### config.mk
export PLATFORM = asap7
export DESIGN_NAME = aes_result_serializer
export DESIGN_NICKNAME = d
export VERILOG_FILES = /design/src/rtl/aes_result_serializer.sv
export SDC_FILE = /design/constraint.sdc
export NUM_CORES = 1
export LEC_CHECK = 0
export ABC_AREA = 1
export BUFFER_PORTS_ARGS = -buffer_cell BUFx4_ASAP7_75t_R
export CAP_MARGIN = 20
export CORE_AREA = 0.8 0.8 12.1 16.8
export CORNER = TC
export DETAILED_ROUTE_END_ITERATION = 6
export DIE_AREA = 0 0 12.9 17.6
export PLACE_DENSITY_LB_ADDON = 0.15
export RECOVER_POWER = 50
export SYNTH_ARGS = -nofsm -noshare
export SYNTH_HDL_FRONTEND = slang
export SYNTH_SLANG_ARGS = --single-unit
### constraint.sdc
# times in ps, capacitances in fF
create_clock -name clk -period 390 [get_ports clk]
set_input_delay 19.5 -clock clk [delete_from_list [all_inputs] [get_ports clk]]
set_output_delay 19.5 -clock clk [all_outputs]
set_load 10 [all_outputs]
### src/rtl/aes_result_serializer.sv
// Captures one DATA_W-bit result from busR and emits it as NWORDS words, MSB word first.
// Optional build macro AES_RESULT_BYTE_SWAP_EN byte-reverses each output word.
module aes_result_serializer #(
  parameter int unsigned DATA_W = 128,
  parameter int unsigned WORD_W = 32
) (
  input  logic              clk,
  input  logic              rst,
  input  logic [DATA_W-1:0] busR,
  input  logic              busR_valid,
  output logic              busR_ready,
  output logic [WORD_W-1:0] word_out,
  output logic              word_valid,
  input  logic              word_ready,
  output logic              word_last,
  output logic              busy
);

  localparam int unsigned NWORDS = DATA_W / WORD_W;
  localparam int unsigned CNT_W  = (NWORDS > 1) ? $clog2(NWORDS) : 1;
  localparam logic [CNT_W-1:0] LAST_IDX = CNT_W'(NWORDS - 1);

  typedef enum logic {
    EMPTY = 1'b0,
    SEND  = 1'b1
  } state_t;

  state_t            state;
  logic [CNT_W-1:0]  idx;
  logic [DATA_W-1:0] hold;
  logic [WORD_W-1:0] word_sel;
  logic              capture;
  logic              xfer;
  logic              at_last;

  assign at_last    = (idx == LAST_IDX);
  // Accept a new block when idle, or in the same cycle the final word leaves.
  assign busR_ready = (state == EMPTY) || ((state == SEND) && at_last && word_ready);
  assign capture    = busR_valid && busR_ready;
  assign xfer       = word_valid && word_ready;

  always_ff @(posedge clk) begin
    if (rst) begin
      state      <= EMPTY;
      idx        <= '0;
      hold       <= '0;
      word_valid <= 1'b0;
      word_last  <= 1'b0;
      busy       <= 1'b0;
    end else if (capture) begin
      state      <= SEND;
      idx        <= '0;
      hold       <= busR;
      word_valid <= 1'b1;
      word_last  <= (LAST_IDX == '0);
      busy       <= 1'b1;
    end else if (xfer) begin
      if (at_last) begin
        state      <= EMPTY;
        word_valid <= 1'b0;
        word_last  <= 1'b0;
        busy       <= 1'b0;
      end else begin
        idx       <= CNT_W'(idx + 1'b1);
        word_last <= (CNT_W'(idx + 1'b1) == LAST_IDX);
      end
    end
  end

  // Select word idx, counting from the most-significant end of hold.
  always_comb begin
    word_sel = '0;
    for (int unsigned i = 0; i < NWORDS; i++) begin
      if (idx == CNT_W'(i)) begin
        word_sel = hold[DATA_W-1-i*WORD_W -: WORD_W];
      end
    end
  end

`ifdef AES_RESULT_BYTE_SWAP_EN
  // Reverse byte lanes so AES state bytes arrive little-endian at the core.
  always_comb begin
    word_out = '0;
    for (int unsigned b = 0; b < WORD_W / 8; b++) begin
      word_out[b*8 +: 8] = word_sel[WORD_W-1-b*8 -: 8];
    end
  end
`else
  assign word_out = word_sel;
`endif

endmodule

==> reports/results.tsv, run 1 <==
metric	value	unit
rows	59	
synth_area	106	µm²
ys_warn_count	1	
synth_fp_nets	1001	
drt-pass1-iter-count	4	
hold_class	in -> reg	
post-route-drc-count	0	
cap_viol_max_count	0	
clockBufferDepth	2	
route.vias.total	9392	
crit_path_end_kind	register	
rsz_0062_raised_after_global_routing	false	
tightestPinTransition	309	ps
final_layout_size_suffix_gt1_share	47.1	%
sequential_area_share_after_synthesis	36.2	%
place_congestion	0.546	
setup_tns	-59.7	ps
leading_cell_types_by_total_area_after_synthesis	DFFHQNx1 (36%), AOI21x1 (14%), OAI21x1 (14%)	
placement.io_buffers	167	
wl	2660	µm
shortest_clock_period_the_worst_path_allows_after_layout	405	ps
drtAntennaViolNets	0	
gr_util_m2	26.6	%
fin_nets	1498	
f_max	2.47	GHz
cts.root.buffer_cell	BUFx4	
synth.avg_cell_area	0.123	µm²
synthTopCellsByCount	INVx1 (136), NAND2x1 (133), DFFHQNx1 (132)	
globalRoutem4Util	4.06	%
die_area	227	µm²
postLayoutCoreUtil	86.1	%
vdd_drop_max	5050	µV
run_status	complete, but fails checks	
yosys_register_bits	132	
drtIter0Drc	92	
initial_core_util	59.2	%
critical_path_required	467	ps
cts_made_buffers	17	
hold_ws	3.06	ps
crit_path_top_delay_cell	DFFHQNx1	
m4_wirelength	233	µm
ys.flop_type	DFFHQNx1	
postCtsSetupRepairBufs	0	
area_growth	45.4	%
n_antenna_cell	0	
worst_path_arrival_time	482	ps
clkSlewWorstSetupHoldPaths	14	ps
finalHoldViolCount	0	
start_kind	register	
power_density	7480	mW/mm²
synth_largest_area_cell	DFFHQNx1	
globalRoutem3Util	28.8	%
grt_pass1_wl	3830	µm
ys_types	16	
dp_hpwl	1360	µm
grt_start_max_net_pins	115	
io-pin-count	168	
routed-wl-m3	1480	µm
highest_fanout_seen_on_the_critical_path	81	
critical_path.max_stage_delay	78	ps
preCtsSetupSlack	99.3	ps
area_taken_by_multi_input_logic_gates	55.9	µm²
p_leak	146	nW
clock_latency	82	ps
final-seq-area	38.5	µm²
count_of_h_tree_levels_built_during_cts	4	
busiest_layer	M3	
worst-setup-path-type	reg -> reg	
failed_checks	setup timing	
finalClockSkew	4.14	ps
fillers	656	
post_layout_worst_setup_margin	-14.6	ps
timing.final.crit_share	104	%
asyncSetResetFlopFracSynth	0	%
mean_number_of_vias_per_cell	6.27	
worst_slew_margin_rel	3.35	%
timing.final.max_slew_violations	0	
chipWidth	12.9	µm
fp.dieH	17.6	µm
number_of_sinks_driven_by_the_clock_tree	132	
crit_path_cell_trace	NOR2x2 -> NAND2x1 -> AOI21x1 -> BUFx10 -> NAND2x1 -> BUFx2 -> AOI21x1 -> BUFx2	
global_route.usage.total	13.1	%
vias_in_the_first_global_route	8510	
core-area	180	µm²
wl_per_cell	1.78	µm
global_route.overflow_total	0	
top_count_cell_post_synth	INVx1	
routedLengthm2	855	µm
tritoncts_clock_tree	built	
post_synth_top_area_share	36.2	%
finalSetupViolCount	6	
report.power.total	1.16	mW
synthCells	869	
## report_power, final
group,leakage [nW],switching [mW],internal (mW)
Sequential,29.5,0.0121,0.431
Combinational,109,0.153,0.129
Clock,7.84,0.163,0.268
Total,146,0.329,0.828
## layout by cell type, fill, tap and decap left out, drive strengths merged
master,count
INV,141
OAI21,129
OAI22,32
AOI21,131
AND2,64
NOR2,6
NAND2,133
AO21,1
OA21,2
OR3,32
BUF,576
DFFHQN,132
## logic make-up after synthesis
group | count (synthesis) | share of synthesized area [%]
AO/OA/AOI/OAI | 295 | 33.1
flip-flops | 132 | 36.2
buffers and inverters | 207 | 11.3
AND/OR/NAND/NOR | 235 | 19.4
## layer usage
layer / part of all wire (%) / up-vias
M1: - / 3764
M2: 32 / 4956
M3: 55 / 561
M4: 8.8 / 111
M5: 3.6 / 0
M6: 0 / 0
M7: 0 / -
## path summary, 6_finish.rpt
| path | to | slack [ps] | cells after the start | start |
|---|---|---|---|---|
| worst min-delay path | hold[112]$_SDFFE_PP0P_ | 3 | 5 | busR[112] |
| worst max-delay path | hold[8]$_SDFFE_PP0P_ | -15 | 8 | idx[1]$_SDFFE_PP0P_ |
| worst min register to register | hold[57]$_SDFFE_PP0P_ | 63 | 3 | hold[57]$_SDFFE_PP0P_ |
| worst max register to register | hold[8]$_SDFFE_PP0P_ | -15 | 8 | idx[1]$_SDFFE_PP0P_ |
## per-stage QoR
| stage | area (µm²) | cells |
|---|---|---|
| finish | 155 | 1497 |
| global route | 155 | 1497 |
| CTS | 145 | 1358 |
| detailed placement | 123 | 1097 |
| global placement | 123 | 1097 |
| floorplan | 106 | 869 |
## sequential cells by signal (all words and copies together) (netlist names)
name       count
hold         128
idx            2
state          1
word_last      1
## final cells by class
cell class                      count  area share [%]
Clock inverter                      5           0.236
Tap cell                          118            2.22
Timing Repair Buffer              549            29.4
Clock buffer                       27            3.28
Multi-Input combinational cell    530            36.1
Inverter                          136            3.87
Sequential cell                   132            24.9
## what timing repair did
action	4_1_cts	5_1_grt
endpoints found under the hold margin	131	57
setup endpoints to repair	0	2
resized for setup	0	0
hold buffers	229	139
## worst max-delay path: cells and delay by family, from the launching register on
family                 cells  cell delay (ps)
buffers and inverters      3               89
flip-flops                 1               78
AND/OR/NAND/NOR            3              111
AO/OA/AOI/OAI              2               24
Power figures use the tool's default switching activity.
==> run 2, diff against run 1 <==
- ABC_AREA: 1 -> not set
- CORE_AREA: 0.8 0.8 12.1 16.8 -> 0.8 0.8 11.6 16.1
- DIE_AREA: 0 0 12.9 17.6 -> 0 0 12.4 16.9
==> run 2 against run 1 <==
Effect of this change: sequential power is 3% higher; non-clock buffer count down 111; wire length is 6.9% lower; the flow now finishes without violations; combinational power up 4%; first-iteration DRC count rose to 2.6 times the previous value; register-to-register slack improved by 100 ps; largest power group is now the clock network; core utilization shrank 3.2 points.
==> reports/results.tsv, run 2 <==
metric	value	unit
synth_area	94.1	µm²
synth_largest_area_cell	DFFHQNx1	
fin_nets	1286	
synthTopCellsByCount	AO21x1 (193), OA211x2 (162), INVx1 (133)	
post-route-drc-count	0	
crit_path_top_delay_cell	DFFHQNx3	
postCtsSetupRepairBufs	0	
place_congestion	0.558	
clkSlewWorstSetupHoldPaths	16	ps
synth_fp_nets	907	
vdd_drop_max	6980	µV
registers_with_the_highest_flip_flop_counts	hold (128), idx (2)	
worst_slew_margin_rel	45.4	%
post_synth_top_area_share	40.9	%
tightestPinTransition	175	ps
critical_path_required	371	ps
ys_types	19	
worst-setup-path-type	reg -> out	
fp.dieH	16.9	µm
highest_fanout_seen_on_the_critical_path	131	
worst_path_arrival_time	366	ps
count_of_h_tree_levels_built_during_cts	4	
synth_simple_gate_area_share	6.41	%
critical-path-top-delay-family	flip-flops	
start_kind	register	
p_leak	125	nW
globalRoutem4Util	3.71	%
dominant_combinational_cell_family_by_area_after_synthesis	compound AO/OA/AOI/OAI gates	
crit_path_end_kind	primary output	
number_of_sinks_driven_by_the_clock_tree	132	
cap_viol_max_count	0	
leading_cell_types_by_total_area_after_synthesis	DFFHQNx1 (41%), OA211x2 (20%), AO21x1 (18%)	
preCtsSetupSlack	77.5	ps
fillers	721	
synth.avg_cell_area	0.121	µm²
mostFrequentLayoutCells	BUFx2 (262), AO21x1 (193), BUFx4 (167), OA211x2 (162), INVx1 (132)	
clockBufferDepth	2	
final-seq-area	38.5	µm²
postLayoutCoreUtil	82.9	%
crit_path_cell_trace	BUFx12f -> NAND2x1 -> OA211x2 -> AO21x1 -> BUFx4	
area_taken_by_multi_input_logic_gates	42.7	µm²
ys_warn_count	1	
vias_in_the_first_global_route	8173	
finalSetupViolCount	0	
dp_hpwl	1540	µm
drtIter0Drc	242	
initial_core_util	57.9	%
io-pin-count	168	
rows	56	
busiest_layer	M3	
cts_made_buffers	17	
drt-pass1-iter-count	4	
synth_fa_ha_area_share	0	%
die_area	210	µm²
timing.final.crit_share	99.0	%
placement.io_buffers	167	
shortest_clock_period_the_worst_path_allows_after_layout	386	ps
cts.root.buffer_cell	BUFx4	
finalClockSkew	4.93	ps
synth-xor-area-share	0.170	%
drtAntennaViolNets	0	
most_common_cell_after_layout_fill_and_taps_aside	BUFx2	
asyncSetResetFlopFracSynth	0	%
post_layout_worst_setup_margin	4.08	ps
tritoncts_clock_tree	built	
core-area	162	µm²
area_growth	43.0	%
largest_register_ffs	128	
power_density	9420	mW/mm²
globalRoutem3Util	32.7	%
grt_start_max_net_pins	132	
global_route.usage.total	14.3	%
final_layout_size_suffix_gt1_share	55.2	%
n_antenna_cell	0	
finalHoldViolCount	0	
clock_latency	84	ps
wl_per_cell	1.94	µm
regMostFlops	hold	
ys.flop_type	DFFHQNx1	
sequential_area_share_after_synthesis	40.9	%
synth_compound_area_share	38.8	%
critical_path.max_stage_delay	76	ps
chipWidth	12.4	µm
synthCells	775	
f_max	2.59	GHz
mean_number_of_vias_per_cell	6.67	
global_route.overflow_total	0	
wl	2480	µm
hold_class	in -> reg	
yosys_register_bits	132	
route.vias.total	8536	
wp_buf_inv	2	
top_count_cell_post_synth	AO21x1	
run_status	finished clean	
timing.final.max_slew_violations	0	
gr_util_m2	28.7	%
grt_pass1_wl	3840	µm
run 2: area by class of cell:
class,count,area share [%]
repair buffers,438,27.7
inverters,135,4.42
well taps,112,2.43
clock inverters,7,0.693
flip-flops and latches,132,28.6
clock buffers,25,4.45
multi-input cells,430,31.7
run 2: tightest hold or removal path, delay by kind of cell:
| family | cells | cell delay [ps] |
|---|---|---|
| AO/OA/AOI/OAI | 1 | 30 |
| buffers and inverters | 3 | 56 |
run 2: stage by stage:
| step | setup TNS [ps] | hold slack (ps) | instances | instance area [µm²] | total power, mW |
|---|---|---|---|---|---|
| 2_1_floorplan | 0 | 14.2 | 775 | 94.1 | 0.655 |
| 3_3_place_gp | 0 | 39.6 | 986 | 109 | 0.712 |
| 3_5_place_dp | 0 | 40.0 | 986 | 109 | 0.714 |
| 4_1_cts | 0 | -25.2 | 1223 | 130 | 1.26 |
| 5_1_grt | -43.6 | 2.94 | 1279 | 135 | 1.30 |
| 6_report | 0 | 7.61 | 1279 | 135 | 1.27 |
run 2: per-layer routing:
layer / wire length, µm / vias up
M1: - / 3409
M3: 1390 / 583
M4: 225 / 100
M2: 779 / 4444
M6: 0 / 0
M7: 0 / -
M5: 83 / 0
run 2: repair_timing:
item,in CTS,in global routing
endpoints found under the hold margin,131,30
hold buffers,205,56
endpoints found under the setup margin,31,21
resized for setup,2,2
run 2: power by group:
group	internal [mW]	switching, mW	leakage [nW]
Sequential	0.440	0.0167	30.0
Clock	0.338	0.182	10.1
Combinational	0.158	0.135	85.3
run 2: kinds of logic after synthesis:
family          count (synthesis)
compound gates                361
flops                         132
buf+inv                       213
simple gates                   68
xor+xnor                        1
run 2: path summary, 6_finish.rpt:
| path | end | cells after the start | slack [ps] | startpoint |
|---|---|---|---|---|
| max reg2reg | hold[52]$_SDFFE_PP0P_ | 5 | 90 | idx[0]$_SDFFE_PP0P_ |
| min reg2reg | word_last$_SDFFE_PP0P_ | 3 | 93 | word_last$_SDFFE_PP0P_ |
| min | hold[90]$_SDFFE_PP0P_ | 4 | 8 | busR[90] |
| max | word_out[11] | 5 | 4 | idx[0]$_SDFFE_PP0P_ |
==> run 3, diff against run 2 <==
- CORE_AREA: 0.8 0.8 11.6 16.1 -> 1 1 15.7 12.3
- DIE_AREA: 0 0 12.4 16.9 -> 0 0 16.7 13.3
==> run 3 against run 2 <==
Effect of this change: critical path depth is the same; count of clock-buffer cells in the layout grew 1; cell count shrank 2.3%; power shrank 8.4%; fmax grew 3.1%; sequential share of layout area grew 0.59 points; sequential cell count is the same; first-iteration DRC count grew 9.9%.
==> reports/results.tsv, run 3 (synthesized netlist as in run 2, its figures left out) <==
metric	value	unit
run_status	finished clean	
post_layout_worst_setup_margin	15.7	ps
global_route.usage.total	13.1	%
clockBufferDepth	2	
critical_path_required	371	ps
r2r-start	idx[0]$_SDFFE_PP0P_	
drtAntennaViolNets	0	
drtIter0Drc	266	
report.power.total	1.16	mW
finalHoldViolCount	0	
setup_tns	0	ps
crit_path_end_kind	primary output	
number_of_sinks_driven_by_the_clock_tree	132	
post-route-drc-count	0	
worst_slew_margin_rel	50.4	%
chipWidth	16.7	µm
vdd_drop_max	5590	µV
hold_class	in -> reg	
clock_latency	83	ps
die_area	222	µm²
highest_fanout_seen_on_the_critical_path	131	
place_congestion	0.574	
postLayoutCellArea	132	µm²
finalSetupViolCount	0	
dp_hpwl	1500	µm
timing.final.max_slew_violations	0	
power_density	8810	mW/mm²
core-area	162	µm²
worst_hold_startpoint	word_ready	
worst-setup-path-type	reg -> out	
preCtsSetupSlack	108	ps
r2r_slack	95	ps
vias_in_the_first_global_route	8059	
rsz_0062_raised_after_global_routing	false	
f_max	2.67	GHz
tritoncts_clock_tree	built	
rows	41	
timing.final.crit_share	96.0	%
rr_endpoint	hold[109]$_SDFFE_PP0P_	
postPlaceCellArea	108	µm²
mean_number_of_vias_per_cell	7.01	
clkSlewWorstSetupHoldPaths	15	ps
start_kind	register	
registers_with_the_highest_flip_flop_counts	hold (128), idx (2)	
postLayoutCoreUtil	81.4	%
wl_per_cell	2.01	µm
final_layout_size_suffix_gt1_share	55.2	%
cts_made_buffers	17	
most_common_cell_after_layout_fill_and_taps_aside	BUFx2	
io-pin-count	168	
worstRegToRegCells	5	
cap_viol_max_count	0	
route.vias.total	8751	
fp.dieH	13.3	µm
mostFrequentLayoutCells	BUFx2 (269), AO21x1 (193), BUFx4 (165), OA211x2 (162), INVx1 (132)	
shortest_clock_period_the_worst_path_allows_after_layout	374	ps
min_path_cells	4	
area_growth	40.1	%
placement.io_buffers	167	
worst_path_arrival_time	355	ps
grt_pass1_wl	3810	µm
wl	2510	µm
count_of_h_tree_levels_built_during_cts	4	
global_route.overflow_total	0	
fillers	720	
cts.root.buffer_cell	BUFx4	
finalClockSkew	4.71	ps
tightestPinTransition	159	ps
drt-pass1-iter-count	4	
n_antenna_cell	0	
grt_start_max_net_pins	132	
fin_nets	1286	
p_leak	122	nW
initial_core_util	58.1	%
regMostFlops	hold	
largest_register_ffs	128	
timing.hold.worst_endpoint	idx[1]$_SDFFE_PP0P_	
run 3: per-stage QoR:
step                      hold slack (ps)  std cells
final                                7.56       1249
after global routing                 3.01       1249
after CTS                           -24.1       1187
after detailed placement             40.1        956
after global placement               39.4        956
after floorplan                      14.2        775
run 3: timing repair:
action                                  4_1_cts  5_1_grt
setup buffers                                 0        0
resized for setup                             0        1
hold buffers                                199       62
endpoints found under the hold margin       131       33
endpoints found under the setup margin        0        5
run 3: power breakdown:
| part | leakage [nW] | total, mW | internal, mW | switching, mW |
|---|---|---|---|---|
| logic | 85.2 | 0.294 | 0.157 | 0.137 |
| registers | 30.0 | 0.457 | 0.440 | 0.0167 |
| clock network | 7.37 | 0.412 | 0.250 | 0.162 |
run 3: critical path, cell delays in order (launching register included):
cell and delay [ps]:
DFFHQNx3 76, BUFx12f 45, NAND2x1 39, OA211x2 33, AO21x1 17, BUFx4 35
run 3: final cells by class:
cell class | instances | area [µm²] | area share (%)
clock buffer | 26 | 4.72 | 3.58
clock inverter | 6 | 0.437 | 0.332
inverter | 135 | 5.95 | 4.51
multi-input combinational | 430 | 42.7 | 32.4
sequential | 132 | 38.5 | 29.2
tap | 82 | 2.39 | 1.81
timing repair buffer | 438 | 37.2 | 28.2
run 3: per-layer routing:
metal	part of all wire, %	up-vias	track usage, %	wire length (µm)
M7	0	-	0	0
M6	0	0	0	0
M5	3.9	0	3.40	97
M4	12	105	5.28	307
M3	52	660	27.9	1300
M2	32	4577	27.3	813
M1	-	3409	-	-
run 3: how the worst max path moves through the flow:
stage,slack [ps],cells past startpoint,from,end
5_1_grt,8,5,idx[0]$_SDFFE_PP0P_,word_out[14]
2_1_floorplan,142,6,idx[1]$_SDFFE_PP0P_,hold[92]$_SDFFE_PP0P_
3_3_place_gp,111,5,idx[0]$_SDFFE_PP0P_,word_out[14]
6_report,16,5,idx[0]$_SDFFE_PP0P_,word_out[14]
3_5_place_dp,108,5,idx[0]$_SDFFE_PP0P_,word_out[5]
4_1_cts,21,5,idx[0]$_SDFFE_PP0P_,word_out[6]
